[src/rtl/fetch_unit.sv]
// Instruction fetch front end: owns the PC, issues single-outstanding word reads,
// buffers responses in a 2-entry queue and presents the head to the decoder.
module fetch_unit #(
  parameter int unsigned       ADDR_W   = 32,
  parameter logic [ADDR_W-1:0] RESET_PC = '0
) (
  input  logic              clk,
  input  logic              rst_n,
  input  logic              fetch_en,
  output logic              imem_req,
  output logic [ADDR_W-1:0] imem_addr,
  input  logic              imem_ack,
  input  logic [31:0]       imem_rdata,
  output logic              inst_valid,
  input  logic              inst_ready,
  output logic [31:0]       inst,
  output logic [5:0]        opcode,
  output logic [5:0]        func,
  output logic [ADDR_W-1:0] pc_out,
  output logic [ADDR_W-1:0] pc4,
  input  logic              redirect,
  input  logic [ADDR_W-1:0] redirect_pc
);

  typedef enum logic [1:0] {IDLE, FETCH, STALL, FLUSH} state_t;

  state_t            state_q, state_n;
  logic [ADDR_W-1:0] fetch_pc_q, fetch_pc_n, addr_n;
  logic              req_n;

  // Entry 0 is the head and drives inst/pc_out directly; entry 1 is the tail.
  logic [31:0]       w1_q, w0_n, w1_n;
  logic [ADDR_W-1:0] pc1_q, pc0_n, pc1_n;
  logic              v1_q, v0_n, v1_n;

  logic              ack_ok, pending, push, pop, space;
  logic [1:0]        occ_next;

  assign ack_ok  = imem_req & imem_ack;
  assign pending = imem_req & ~imem_ack;
  assign pop     = inst_valid & inst_ready;
  // A response arriving in FLUSH, or alongside a redirect, belongs to the old stream.
  assign push    = ack_ok & (state_q != FLUSH) & ~redirect;

  assign occ_next = redirect ? 2'd0
                             : {1'b0, inst_valid} + {1'b0, v1_q} - {1'b0, pop} + {1'b0, push};
  assign space    = (occ_next + {1'b0, pending}) < 2'd2;

  assign opcode = inst[31:26];
  assign func   = inst[5:0];
  assign pc4    = pc_out + ADDR_W'(4);

  always_comb begin
    // NOTE: every output of a combinational block gets a default first, so no path leaves a latch.
    w0_n  = inst;
    pc0_n = pc_out;
    v0_n  = inst_valid;
    w1_n  = w1_q;
    pc1_n = pc1_q;
    v1_n  = v1_q;
    if (pop) begin
      w0_n  = w1_q;
      pc0_n = pc1_q;
      v0_n  = v1_q;
      v1_n  = 1'b0;
    end
    if (push) begin
      if (!v0_n) begin
        w0_n  = imem_rdata;
        pc0_n = imem_addr;
        v0_n  = 1'b1;
      end else begin
        w1_n  = imem_rdata;
        pc1_n = imem_addr;
        v1_n  = 1'b1;
      end
    end
    if (redirect) begin
      v0_n = 1'b0;
      v1_n = 1'b0;
    end
  end

  always_comb begin
    state_n    = state_q;
    req_n      = 1'b0;
    addr_n     = imem_addr;
    fetch_pc_n = fetch_pc_q;
    if (ack_ok && state_q == FETCH) fetch_pc_n = fetch_pc_q + ADDR_W'(4);
    if (redirect) fetch_pc_n = redirect_pc & ~ADDR_W'(3);

    if (pending) begin
      // The outstanding request must complete at its original address.
      req_n   = 1'b1;
      state_n = (redirect || state_q == FLUSH) ? FLUSH : FETCH;
    end else if (fetch_en && space) begin
      req_n   = 1'b1;
      addr_n  = fetch_pc_n;
      state_n = FETCH;
    end else begin
      state_n = fetch_en ? STALL : IDLE;
    end
  end

  // NOTE: queue storage is reset too, because inst and pc_out have defined reset values.
  always_ff @(posedge clk or negedge rst_n) begin
    if (!rst_n) begin
      state_q    <= IDLE;
      fetch_pc_q <= RESET_PC;
      imem_req   <= 1'b0;
      imem_addr  <= RESET_PC;
      inst_valid <= 1'b0;
      inst       <= '0;
      pc_out     <= '0;
      v1_q       <= 1'b0;
      w1_q       <= '0;
      pc1_q      <= '0;
    end else begin
      // NOTE: non-blocking assignments so every register samples pre-edge values.
      state_q    <= state_n;
      fetch_pc_q <= fetch_pc_n;
      imem_req   <= req_n;
      imem_addr  <= addr_n;
      inst_valid <= v0_n;
      inst       <= w0_n;
      pc_out     <= pc0_n;
      v1_q       <= v1_n;
      w1_q       <= w1_n;
      pc1_q      <= pc1_n;
    end
  end

endmodule

[config.mk]
export PLATFORM = asap7
export DESIGN_NAME = fetch_unit
export DESIGN_NICKNAME = d
export VERILOG_FILES = /design/src/rtl/fetch_unit.sv
export SDC_FILE = /design/constraint.sdc
export NUM_CORES = 1
export LEC_CHECK = 0
export ABC_AREA = 1
export BUFFER_PORTS_ARGS = -buffer_cell BUFx2_ASAP7_75t_R
export CAP_MARGIN = 20
export CORE_UTILIZATION = 45
export CORNER = TC
export DETAILED_ROUTE_END_ITERATION = 8
export MAX_ROUTING_LAYER = M5
export PLACE_DENSITY_LB_ADDON = 0.25
export SETUP_SLACK_MARGIN = 5.0
export SYNTH_ARGS = -nofsm -noshare
export SYNTH_HDL_FRONTEND = slang
export SYNTH_SLANG_ARGS = --single-unit
[constraint.sdc]
# times in ps, capacitances in fF
create_clock -name clk -period 436 [get_ports clk]
set_input_delay 43.6 -clock clk [delete_from_list [all_inputs] [get_ports clk]]
set_output_delay 43.6 -clock clk [all_outputs]
set_load 3 [all_outputs]
; ---- After elaboration in Yosys (flattened, before gate mapping)
; Cells that the tools add are included.
; W data, S select, Z words.
[op_classes]
n_eq_ne = 3
bitwise = 8
order_cmp = 1
n_addsub = 6
n_mux = 22
reduce_logical = 5
[ops]
columns = cell, n
row1 = $mux W32, 8
row2 = $add A32 B3 Y32 const B, 2
row3 = $mux W2, 5
row4 = $mux W1, 9
row5 = $and A1 B1 Y1, 5
row6 = $add A2 B1 Y2, 2
row7 = $reduce_and A2 Y1, 2
row8 = $not A1 Y1, 3
row9 = $add A1 B1 Y2, 1
row10 = $eq A2 B1 Y1 const B, 1
row11 = $eq A2 B2 Y1 const B, 1
row12 = $logic_and A1 B1 Y1, 2
row13 = $lt A2 B2 Y1 const B, 1
row14 = $ne A2 B2 Y1 const B, 1
row15 = $sub A2 B1 Y2, 1
row16 = $logic_or A1 B1 Y1, 1
[totals]
word_cells = 55
output_inout_bits = 142
register_bits = 197

; ---- Logic depth before layout (Yosys ltp)
; Gate-level depths: netlist of run 1.
[depth]
word_depth = 10
ltp_mapped = 13

; ---- Worst setup path before layout of run 1
; Ideal clock, no wire load.
[synth_path]
kind = reg-to-reg
start = reg imem_req
end = reg imem_addr[22]
stages_incl_launch_ff = 13
period_less_slack_ps = 395.9
t_arrival_ps = 377.1
path_buffers = 1
path_slack_ps = 40.1
path_cell_list = DFFASRHQNx1 > NOR2x2 > NAND2x2 > NOR2x2 > FAx1 > OR3x1 > NAND2x1 > AND2x2 > INVx1 > AND2x2 > BUFx2 > NOR2x1 > AO21x2
[synth_between]
elab_chain_len = 9
[synth_rtl]
columns = element, line_no
row1 = "start, declared", 10  ; output logic imem_req,
row2 = "start signal, assigned", 122  ; imem_req <= req_n;
row3 = $and A1 B1 Y1, 39  ; assign ack_ok = imem_req & imem_ack;
row4 = $and A1 B1 Y1 (2 in series), 43  ; assign push = ack_ok & (state_q != FLUSH) & ~redirect;
row5 = $add A2 B1 Y2, 46  ; : {1'b0, inst_valid} + {1'b0, v1_q} - {1'b0, pop} + {1'b0, push};
row6 = $mux W2, 45  ; assign occ_next = redirect ? 2'd0
row7 = $add A2 B1 Y2, 47  ; assign space = (occ_next + {1'b0, pending}) < 2'd2;
row8 = $lt A2 B2 Y1, 47
row9 = $logic_and A1 B1 Y1, 96  ; end else if (fetch_en && space) begin
row10 = $reduce_and A2 Y1 (no line), --
row11 = "end signal, assigned", 123  ; imem_addr <= addr_n;
row12 = "end, declared", 11  ; output logic [ADDR_W-1:0] imem_addr,
; Several ways; a longest one is shown, not always the timed one.
; A chain may end at the register's enable or synchronous reset.

; ---- Final worst setup path of run 1
[layout_path]
start = reg pc_out[2]
end = out pc4[31]
[layout_between]
elab_chain_len = 1
[layout_rtl]
columns = element, line_no
row1 = "start, declared", 19  ; output logic [ADDR_W-1:0] pc_out,
row2 = "start signal, assigned", 126  ; pc_out <= pc0_n;
row3 = $add A32 B3 Y32, 51  ; assign pc4 = pc_out + ADDR_W'(4);
row4 = "end, declared", 20  ; output logic [ADDR_W-1:0] pc4,
; No other way between the ends.

==> results of run 1 <==
## sequential cells by signal, indices dropped and copies added (netlist names)
| name | count |
|---|---|
| pc_out | 32 |
| pc1_q | 32 |
| inst_valid | 1 |
| w1_q | 32 |
| inst | 32 |
| imem_req | 1 |
| imem_addr | 32 |
| state_q | 1 |
| fetch_pc_q | 32 |
| v1_q | 1 |
## cell families after synthesis
group	after synthesis	share of synthesized area
other	1	0.000289
AOI/OAI and AO/OA	215	0.160
buffers and inverters	282	0.0976
adders and majority gates	1	0.00135
xor gates and xnor gates	43	0.0459
and+or+nand+nor	320	0.204
DFF	196	0.491
## layout make-up
class	instances	area share
sequential	196	0.389
multi-input combinational	579	0.328
timing repair buffer	351	0.140
inverter	215	0.0504
tie	196	0.0449
clock buffer	23	0.0231
tap	134	0.0205
clock inverter	8	0.00511
## cells in the final DEF (no fill, tap or decap), drive strengths merged
cell type / count
AO221: 64
CKINVDC: 1
OA21: 9
XOR2: 37
BUF: 374
AND4: 7
OR2: 2
XNOR2: 6
INV: 222
OAI21: 3
AND3: 80
OR3: 7
NAND3: 10
DFFASRHQN: 196
OA211: 1
AO32: 2
OAI22: 1
NOR3: 8
FA: 1
AO22: 6
NOR2: 144
AOI21: 34
TIEHI: 196
OR4: 3
NAND2: 30
AO21: 95
AND2: 29
## critical path: cells and delay by family, from the launching register on
kind,cells,cell delay (ps)
and+or+nand+nor,8,140
DFF,1,67
buffers and inverters,3,45
xor gates and xnor gates,1,37
## where the power goes
group / switching, mW / leakage (nW) / internal [mW]
logic: 0.417 / 78.9 / 0.343
registers: 0.0969 / 35.0 / 0.683
clock network: 0.196 / 7.43 / 0.217
total: 0.710 / 121 / 1.24
## worst min path at each step
| stage | startpoint | cells past startpoint | to | slack [ps] |
|---|---|---|---|---|
| after floorplan | rst_n | 0 | fetch_pc_q[0] | 22 |
| after global placement | fetch_pc_q[1] | 1 | fetch_pc_q[1] | 53 |
| after detailed placement | fetch_pc_q[1] | 1 | fetch_pc_q[1] | 53 |
| after CTS | imem_rdata[0] | 3 | inst[0] | 0.9 |
| after global routing | redirect_pc[7] | 5 | fetch_pc_q[7] | 1 |
| final | redirect_pc[7] | 5 | fetch_pc_q[7] | 5 |
## per-layer routing
metal,part of all wire,global-route usage,vias up
M1,-,-,4169
M2,0.38,0.228,6063
M3,0.49,0.197,638
M4,0.097,0.0252,126
M5,0.030,0.0219,0
M6,0,-,0
M7,0,-,-
## what timing repair did
item                                    CTS  global route
endpoints found under the setup margin   13            10
hold buffers                            108             4
pin swaps                                 5             7
setup buffers                            10             4
gates resized for setup                   3            11
hold endpoints to repair                188             7
==> run summary, run 1 <==
Setup total negative slack on the finished layout was measured at 0 ps. The routed length on M4 came out at 317 um. The max-slew violation total from the final report is 0. For this configuration, the core starts out at a cell density of 0.457. The headroom to the max-slew limit is 0.337.

The wire length per cell after detailed routing came out at 1.91 um. The routed design has 3250 um of wire. The combined global-route utilization of all metal layers is 0.126.

The number of DRC markers in iteration 0 is 355. The max-cap check violation count is 0. The final-report hold violation count came to 0. The number of port buffers came out at around 210.

The amount of wire on M3 after detailed routing came out at 1600 um. In the final layout, the multi-input gates occupy 62.6 um2. The post-layout worst setup margin came out at 12.0 ps.

The largest net degree at the start of global routing came out at 108. The total chip power came out at about 2.0 mW. The number of buffers on the longest clock path came out at 2.

At the end of routability-driven placement, the weighted congestion stood at 0.607. Synthesis produced 1058 cells. Hold is met by 5.45 ps.

For the pin with the worst max-slew slack, the measured transition is 212 ps. After synthesis, the cell types taking the most area are DFFASRHQNx1_ASAP7_75t_R (49%), NOR2x1_ASAP7_75t_R (7.9%), AO221x1_ASAP7_75t_R (6.2%). The first-pass GRT wire length is 5180 um.

Tracing the worst setup path back leads to its startpoint at pc_out[2]. Setup repair after global routing could not meet its margin everywhere. The share of the core filled with cells in the final layout is 0.577. STA classifies the critical path startpoint as a register. The antenna diode instance count came out at 0. The cell count after placement came out at 1545.

The number of fillers in the final layout is 1768. The worst setup path is captured at an output port. The core region is about 330 um2.

In the post-synthesis netlist, the cell with the most instances is INVx1_ASAP7_75t_R. Setup violations remaining at the end of the flow were counted as 0. The global route total overflow is 0.

The cell that appears most often on the critical path is NAND2x2_ASAP7_75t_R. The I/O pin count came out at 212. The count of warnings emitted by yosys is 1. The worst path needs 424 ps of the cycle, external delays included. For this run, the register share of the synthesized area comes to 0.491.

The register bit total from synthesis is 196. The half-perimeter wire length after placement is 2340 um. Counting distinct cell types in the post-synthesis netlist gives 40. The flow ran to the end, and the final reports show no timing, DRC or antenna violations. The clock sink count is 196. In this run the power density over the cells is between 10000 and 15000 nW/um2. The reg-to-reg startpoint is imem_req. The classification of the worst-slack hold path is in2reg. The classification of the worst setup path is reg2out.

The total CTS buffers came out at 17. The area share of the leading cell type in the synthesized netlist is 0.491. The standby leakage power came out at 121 nW. The largest single stage delay on the critical path is ~67 ps. The worst endpoint required time came out at 392 ps. The final setup skew is between 8 and 9 ps. The die covers 414 um2. The number of remaining DRC errors is 0. The layout overhead on the synthesized area came out at 26.2%.

The depth of the most critical reg-to-reg path came out at 12. In the synthesized netlist the dominant register cell turns out to be DFFASRHQNx1_ASAP7_75t_R. The commonest cells after synthesis are INVx1_ASAP7_75t_R (205), DFFASRHQNx1_ASAP7_75t_R (196), NOR2x1_ASAP7_75t_R (136).

The via count of the first global-routing pass came to 10276. The end of the critical path is pc4[31]. The register clock-pin slew on the reported worst setup and hold paths is 21 ps. After detailed routing, the number of vias per cell comes to between 6 and 7.

The cell area that synthesis handed to floorplanning was 151 um2. The synthesized area divided by synthesized cell count is 0.143 um2. The layout cell share with drive strength beyond 1 is 0.319. Before antenna repair, the detailed router went through 4 iterations. The number of H-tree branching levels came out at 4.

The cell sitting at the root of the clock tree is a BUFx4_ASAP7_75t_R. In this run the core area contains 67 standard-cell rows. The width of the chip is 20.3 um. The clock latency reported for the late side of the worst-skew pair came out at 89 ps.

Once placement finished, the instance area stood at 176 um2. The fmax came out at 2360 MHz. The capture point of the worst reg-to-reg path is imem_addr[24]. The post-placement setup slack came out at between 30 and 40 ps. The sequential cells in the finished layout cover a total of 74.3 um2. For this block, wires on M2 add up to 1240 um.

The largest total area in the synthesized netlist belongs to DFFASRHQNx1_ASAP7_75t_R. The maximum fanout encountered on the critical timing path is 4. The slowest stage of the critical path is the DFFASRHQNx1_ASAP7_75t_R cell. For this run, the number of standard cells in the final layout without fillers is roughly 1700. In the finished design, the share of the clock period the worst path needs comes to 0.973. The maximum vdd drop is 0.00307 V. The remaining antenna violation count after routing came out at 0. In the final design database the tool counted 1627 nets. The number of vias after detailed routing is 10996. The area of all placed cells without fillers is 191 um2.

Walking the worst path, the cells encountered are INVx3 > NAND2x2 > NOR2x2 > NAND2x2 > NOR2x2 > AND3x4 > NAND2x2 > INVx2 > NAND2x2 > NOR2x1 > XOR2x2 > BUFx6f. The register-to-register setup slack is around 21 ps. The share of async-settable or async-resettable flops after synthesis is 1.00.

Measured along the y axis, the die boundary spans 20.3 um. The arrival time reported for the critical path endpoint came out at 380 ps. TritonCTS built the clock tree.
Power figures use the tool's default switching activity.
==> run 2: changes to the inputs <==
--- a/config.mk
+++ b/config.mk
@@ -6,13 +6,14 @@
 export NUM_CORES = 1
 export LEC_CHECK = 0
 export ABC_AREA = 1
-export BUFFER_PORTS_ARGS = -buffer_cell BUFx2_ASAP7_75t_R
-export CAP_MARGIN = 20
+export CAP_MARGIN = 30
 export CORE_UTILIZATION = 45
 export CORNER = TC
 export DETAILED_ROUTE_END_ITERATION = 8
+export DONT_BUFFER_PORTS = 1
 export MAX_ROUTING_LAYER = M5
 export PLACE_DENSITY_LB_ADDON = 0.25
+export RECOVER_POWER = 50
 export SETUP_SLACK_MARGIN = 5.0
 export SYNTH_ARGS = -nofsm -noshare
 export SYNTH_HDL_FRONTEND = slang
==> run 2 against run 1 <==
The run now ends with max-slew violations, negative setup slack unresolved. Clock skew fell by 2.1 ps. Setup slack got worse by 16 ps. Final cell count fell by 6.6%. First-iteration DRC count fell by 8.5%. Hold slack improved by 0.46 ps. Utilization fell by 2.7 points. Total power fell by 6.3%. Clock power fell by 5.6%. Critical endpoint unchanged. Largest cell class unchanged. Largest power group unchanged.
==> run summary, run 2 (synthesis results as in run 1) <==
The run finished, with violations left. The checks that failed: max-slew violations, negative setup slack. The maximum fanout encountered on the critical timing path came to 4 (unchanged). In the layout the commonest cells are BUFx2_ASAP7_75t_R (214), INVx1_ASAP7_75t_R (204), DFFASRHQNx1_ASAP7_75t_R (196), TIEHIx1_ASAP7_75t_R (196), NOR2x1_ASAP7_75t_R (134). The post-placement cell area is 160 um2 (-8.8%). The post-placement setup slack is 30.2 ps (-5.10 ps). The half-perimeter wire length after placement is 2210 um (-5.5%). The routed length on M4 came to 378 um (+19%).

The largest net degree at the start of global routing is 197 (+82%). The global route total overflow came out at 0 (unchanged). The register-to-register setup slack came out at 31 ps (+10 ps).

The depth of the most critical reg-to-reg path came to 12 (unchanged). The fmax is 2270 MHz (-3.7%). The register clock-pin slew on the reported worst setup and hold paths is 20 ps (about the same). The total CTS buffers came out at 17 (unchanged). The layout cell share with drive strength beyond 1 came out at 0.267 (-0.0522).

The count of final setup violators came out at 5 (+5). Counting stages on the worst path, the most repeated cell is NAND2x2_ASAP7_75t_R. The max-cap check violation count is 0 (unchanged). The instance count along the most critical hold path is 5 (unchanged). The signal on the critical path passes through INVx3 > NAND2x2 > NOR2x2 > NAND2x2 > NOR2x2 > AND3x4 > NAND2x2 > INVx2 > NAND2x2 > NOR2x1 > XOR2x2. The time the final worst path needs with I/O delays and setup is 440 ps (+16.1 ps). The number of fillers in the final layout was 1689 (-4.5%).

TritonCTS built the clock tree. The I/O pin count is 212 (unchanged). The worst endpoint required time came out at 392 ps (about the same). The clock sink count came out at 196 (unchanged). The full die area is 414 um2 (unchanged). The number of vias after detailed routing is 10435 (-5.1%). The antenna diode instance count came out at 0 (unchanged). The number of nets in the finished design is 1514 (-6.9%). The classification of the worst setup path is reg2out. The initial core utilization came out at 0.457 (unchanged). The via density per instance came out at 6.57 (+1.6%). The via count of the first global-routing pass was 9620 (-6.4%). The combined area of the multi-input logic cells is 62.6 um2 (about the same). The number of buffers on the longest clock path came to 2 (unchanged). The total wirelength of the detailed-routed design came to 3250 um (about the same). The clock latency reported for the late side of the worst-skew pair was 87 ps (about the same). The floorplan core area is 331 um2 (unchanged).

The max-slew violation total from the final report was 102 (+102). The worst setup path is captured at an output port. The library cell used most frequently in the layout, excluding fill and tap cells, is BUFx2_ASAP7_75t_R. The width of the chip is 20.3 um (unchanged).

The sum of routed wire segments on M2 was 1190 um (-4.0%). The maximum vdd drop was 0.00304 V (-1.1%). The worst register-to-register path ends at imem_addr[4]. The area of all placed cells without fillers is 182 um2 (-4.6%). The final setup skew came out at 6.66 ps (-2.07 ps). The amount of wire on M3 after detailed routing is 1570 um (-1.9%). For this design, the slowest cell found on the critical path is DFFASRHQNx1_ASAP7_75t_R. The slew of the pin with the lowest slew margin is 393 ps (+180 ps). The layout overhead on the synthesized area is 20.4%. The number of port buffers came out at 0 (-100%).

The root cell of the clock tree is BUFx4_ASAP7_75t_R. In this run the critical register-to-register path is launched from imem_req. The area occupied by registers came out at 74.3 um2 (unchanged). The setup total negative slack is -10.1 ps (-10.1 ps).

The number of DRC markers in iteration 0 came out at 325 (-8.5%). Setup repair after global routing could not meet its margin everywhere. The power per cell area came out at 10000 nW/um2 (-1.8%).

The post-layout worst setup margin is -4.09 ps (-16.1 ps). The wire length per cell after detailed routing is 2.05 um (+7.1%). The ratio of final minimum period to clock period is 1.01 (+0.0369).

The first-pass detailed-route iteration total came out at 4 (unchanged). The placer congestion estimate is 0.597 (-1.6%). The worst setup path is launched from a register.

The end point of the most critical hold path is fetch_pc_q[22]. The combined global-route utilization of all metal layers is 0.125 (-0.000569). The number of remaining DRC errors is 0 (unchanged). The delay of the slowest critical-path stage was 84 ps (+17 ps). The standby leakage power came out at 113 nW (-6.6%). The arrival time reported for the critical path endpoint is 396 ps (+16 ps). The number of H-tree branching levels was 4 (unchanged). The y dimension of the die came out at 20.3 um (unchanged).

The first-pass GRT wire length was 5070 um (-2.1%). The row count came out at 67 (unchanged). The remaining antenna violation count after routing is 0 (unchanged).

The final-report hold violation count came out at 0 (unchanged). The launch point of the worst hold path is redirect_pc[22]. The classification of the worst-slack hold path is in2reg. The headroom to the max-slew limit is -0.227 (-0.563).
[run 2: changes by cell type in the layout (fill, tap and decap cells not counted), sizes merged]
cell / before / now
BUF: 374 / 260
INV: 222 / 223
[run 2: through the flow]
| stage | hold slack [ps] | utilization | power [mW] | instances |
|---|---|---|---|---|
| after global routing | 0.404 | 0.550 | 1.89 | 1589 |
| after floorplan | 22.4 | - | 1.32 | 1253 |
| after global placement | 27.7 | 0.484 | 1.37 | 1334 |
| after detailed placement | 29.6 | 0.484 | 1.37 | 1334 |
| after CTS | 0.552 | 0.549 | 1.84 | 1583 |
| final | 5.91 | 0.550 | 1.83 | 1589 |
[run 2: cell type report]
cell class                      instances  share of cell area
Clock inverter                          9             0.00608
Inverter                              215              0.0528
Tie cell                              196              0.0470
Timing Repair Buffer                  238               0.100
Sequential cell                       196               0.408
Clock buffer                           22              0.0212
Tap cell                              134              0.0214
Multi-Input combinational cell        579               0.344
[run 2: what timing repair did]
action	in CTS	in global routing
endpoints found under the setup margin	15	26
hold endpoints to repair	328	48
setup buffers	13	1
hold buffers	205	3
pin swaps	12	11
[run 2: worst max-delay path: cells and delay by family, from the launching register on]
kind,cells,cell delay (ps)
flip-flops,1,84
XOR/XNOR,1,41
buffers and inverters,2,37
AND/OR/NAND/NOR,8,143
[run 2: report_power, final]
part	leakage [nW]	switching, mW	internal [mW]
clock network	6.71	0.199	0.191
registers	35.0	0.0990	0.684
logic	71.6	0.391	0.265
[run 2: how the worst max path moves through the flow]
stage | from | endpoint | slack [ps] | cells after the start
after global routing | pc_out[2] | pc4[31] | -24 | 11
after floorplan | imem_req | imem_addr[22] | 40 | 12
final | pc_out[2] | pc4[31] | -4 | 11
after global placement | imem_req | imem_addr[1] | 33 | 12
after detailed placement | imem_req | imem_addr[1] | 30 | 12
after CTS | pc_out[2] | pc4[31] | -11 | 11
[run 2: metal layers]
metal,share of wire,global-route usage
M7,0,-
M6,0,-
M5,0.035,0.0223
M4,0.12,0.0313
M3,0.48,0.195
M2,0.37,0.223
==> run 3: changes to the inputs <==
--- a/config.mk
+++ b/config.mk
@@ -11,8 +11,9 @@
 export CORNER = TC
 export DETAILED_ROUTE_END_ITERATION = 8
 export DONT_BUFFER_PORTS = 1
+export GPL_TIMING_DRIVEN = 0
 export MAX_ROUTING_LAYER = M5
-export PLACE_DENSITY_LB_ADDON = 0.25
+export PLACE_DENSITY_LB_ADDON = 0.15
 export RECOVER_POWER = 50
 export SETUP_SLACK_MARGIN = 5.0
 export SYNTH_ARGS = -nofsm -noshare
==> run 3 against run 2 <==
Flip-flop and latch count did not move. Critical path type is now reg2reg. Global-route usage increased by 0.51 points. Highest routed layer unchanged. Largest power group unchanged. Combinational power grew 3.8%. Sequential share of layout area down 0.87 points. The run still ends with max-slew violations, negative setup slack unresolved. Die area unchanged. Critical path depth grew 1. Total power is 2.6% higher.
==> run summary, run 3 (synthesis results as in run 1) <==
The slew of the pin with the lowest slew margin came out at 435 ps (+42.4 ps). The standby leakage power came to 118 nW (+4.4%). The clock latency reported for the late side of the worst-skew pair is 87 ps (about the same). On the critical path, the stage with the largest delay is an instance of DFFASRHQNx1_ASAP7_75t_R.

The fmax is 2250 MHz (-1.1%). The sum of routed wire segments on M2 is 1300 um (+9.3%). The remaining antenna violation count after routing came to 0 (unchanged). The number of vias after detailed routing is 10673 (+2.3%). The top cell types in the final layout, fill and taps aside, are BUFx2_ASAP7_75t_R (265), INVx1_ASAP7_75t_R (205), DFFASRHQNx1_ASAP7_75t_R (196), TIEHIx1_ASAP7_75t_R (196), NOR2x1_ASAP7_75t_R (133). The number of nets in the finished design came out at 1569 (+3.6%). The number of DRC markers in iteration 0 came out at 250 (-23%). The total chip power came out at 1.88 mW (+2.6%).

The largest net degree at the start of global routing is 197 (unchanged). The via count of the first global-routing pass is 9854 (+2.4%). The worst endpoint required time came out at 502 ps (+110 ps).

The clock sink count came to 196 (unchanged). The y dimension of the die came out at 20.3 um (unchanged). The kind of cell with the highest combined delay along the critical path is simple AND/OR/NAND/NOR gates. The via density per instance is 6.49 (-1.2%). The headroom to the max-slew limit came to -0.359 (-0.132).

The minimum hold slack is 6.13 ps (+0.220 ps). In this run the critical register-to-register path is launched from imem_req. The count of placed standard cells in the final layout, fillers left out came out at 1645 (+3.5%).

Tracing the worst setup path back leads to its startpoint at imem_req. The layout overhead on the synthesized area came out at 23.0%. The max-slew violation total from the final report came out at 100 (-2.0%). The count of final setup violators came to 33 (+28). The maximum fanout encountered on the critical timing path is 10 (+6). The floorplan core area came to 331 um2 (unchanged). The initial core utilization is 0.457 (unchanged).

The full die area was 414 um2 (unchanged). The clock tree from TritonCTS is built. The checks that failed: max-slew violations, negative setup slack. The row count was 67 (unchanged). The final-report hold violation count came out at 0 (unchanged). The final setup skew is 5.85 ps (-0.818 ps). The number of H-tree branching levels was 4 (unchanged). The maximum vdd drop is 0.00358 V (+18%). Setup repair after global routing could not meet its margin everywhere. The I/O pin count came out at 212 (unchanged).

The register clock-pin slew on the reported worst setup and hold paths came out at 18 ps (-2 ps). The area of all placed cells without fillers came out at 186 um2 (+2.2%). The buffers plus inverters on the worst setup path came out at 2 (unchanged). The number of remaining DRC errors is 0 (unchanged). The combined global-route utilization of all metal layers is 0.130 (+0.00513). The delay of the slowest critical-path stage is 71 ps (-13 ps). The total wirelength of the detailed-routed design is 3400 um (+4.6%). The placer congestion estimate came out at 0.619 (+3.7%). The wire length per cell after detailed routing is 2.07 um (+1.1%). The total CTS buffers came to 17 (unchanged). The root buffer cell chosen for the clock tree is BUFx4_ASAP7_75t_R. The cell count after placement was 1387 (+4.0%). The global route total overflow came out at 0 (unchanged). The power per cell area was 10100 nW/um2 (+0.37%). Traced cell by cell, the critical path runs through NOR2x2 > NAND2x1 > NOR2x2 > FAx1 > OR3x1 > NAND2x1 > AND2x2 > INVx1 > AND2x2 > BUFx3 > NOR2x1 > AO21x2. STA classifies the critical path startpoint as a register. The post-layout worst setup margin is -8.96 ps (-4.87 ps). The most common cell after layout, fill and taps aside is BUFx2_ASAP7_75t_R. By startpoint and endpoint, the worst setup path is classified as reg2reg.

The first-pass detailed-route iteration total came to 4 (unchanged). The routed length on M4 came out at 352 um (-6.9%). The number of buffers on the longest clock path came out at 2 (unchanged). The half-perimeter wire length after placement came out at 2480 um (+12%).

The width of the chip came out at 20.3 um (unchanged). The antenna diode instance count is 0 (unchanged). STA classifies the critical path endpoint as a register. The launch point of the worst hold path is redirect_pc[18]. The number of port buffers came out at 0 (unchanged). The max-cap check violation count was 0 (unchanged). The arrival time reported for the critical path endpoint came out at 511 ps (+115 ps). The amount of wire on M3 after detailed routing is 1640 um (+4.3%). The flow ran to the end, but the final reports show violations.

The layout cell share with drive strength beyond 1 is 0.293 (+0.0265). The time the final worst path needs with I/O delays and setup was 445 ps (+4.87 ps). The min-delay analysis places its worst path in the category in2reg.

The post-placement cell area is 164 um2 (+2.2%). The first-pass GRT wire length is 5200 um (+2.5%). The ratio of final minimum period to clock period came out at 1.02 (+0.0112).
run 3: cell count changes in the layout (fill, tap and decap cells not counted), moves of 2 or more:
| cell | previous run | this run |
|---|---|---|
| BUFx10_ASAP7_75t_R | 19 | 17 |
| BUFx6f_ASAP7_75t_R | 4 | 1 |
| BUFx2_ASAP7_75t_R | 214 | 265 |
| BUFx4f_ASAP7_75t_R | 0 | 5 |
| BUFx8_ASAP7_75t_R | 0 | 4 |
| INVx4_ASAP7_75t_R | 3 | 5 |
run 3: tightest hold or removal path: stages:
cell	delay (ps)
BUFx2_ASAP7_75t_R	16
NOR2x1_ASAP7_75t_R	9
BUFx2_ASAP7_75t_R	16
AO21x1_ASAP7_75t_R	15
INVx2_ASAP7_75t_R	7
run 3: metal layers:
| layer | global-route usage | part of all wire | vias to the layer above |
|---|---|---|---|
| M1 | - | - | 4053 |
| M2 | 0.236 | 0.38 | 5889 |
| M3 | 0.202 | 0.48 | 599 |
| M4 | 0.0285 | 0.10 | 132 |
| M5 | 0.0237 | 0.033 | 0 |
| M6 | - | 0 | 0 |
| M7 | - | 0 | - |
run 3: worst paths after layout:
| check | endpoint | slack, ps | depth (start not counted) |
|---|---|---|---|
| setup / recovery | imem_addr[22] | -9 | 12 |
| hold / removal | fetch_pc_q[18] | 6 | 5 |
| setup reg to reg | imem_addr[22] | -9 | 12 |
| hold reg to reg | fetch_pc_q[1] | 53 | 1 |
| max in group asynchronous | imem_addr[6] | 50 | 6 |
| min in group asynchronous | inst[7] | 32 | 5 |
run 3: where the power goes:
part / internal, mW / switching (mW) / total [mW]
logic: 0.280 / 0.401 / 0.681
clock network: 0.213 / 0.200 / 0.413
registers: 0.684 / 0.0976 / 0.782
run 3: area by class of cell:
class / instances / area (um2)
Tie cell: 196 / 8.57
Tap cell: 134 / 3.91
Inverter: 215 / 9.61
Timing Repair Buffer: 226 / 16.8
Clock inverter: 9 / 0.831
Clock buffer: 23 / 4.34
Fill cell: 1805 / 145
Sequential cell: 196 / 74.3
Buffer: 67 / 5.21
Multi-Input combinational cell: 579 / 62.6
run 3: through the flow:
stage / utilization / setup WS, ps / TNS (ps)
floorplan: - / 40.1 / 0
global placement: 0.495 / 9.08 / 0
detailed placement: 0.495 / 3.04 / 0
CTS: 0.560 / -12.1 / -59.7
global route: 0.562 / -27.0 / -707
finish: 0.562 / -8.96 / -168
run 3: repair_timing:
action                                  in CTS  in global routing
setup buffers                               12                  3
endpoints found under the setup margin      35                 43
hold buffers                               205                  4
pin swaps                                   10                  7
hold endpoints to repair                   326                 17
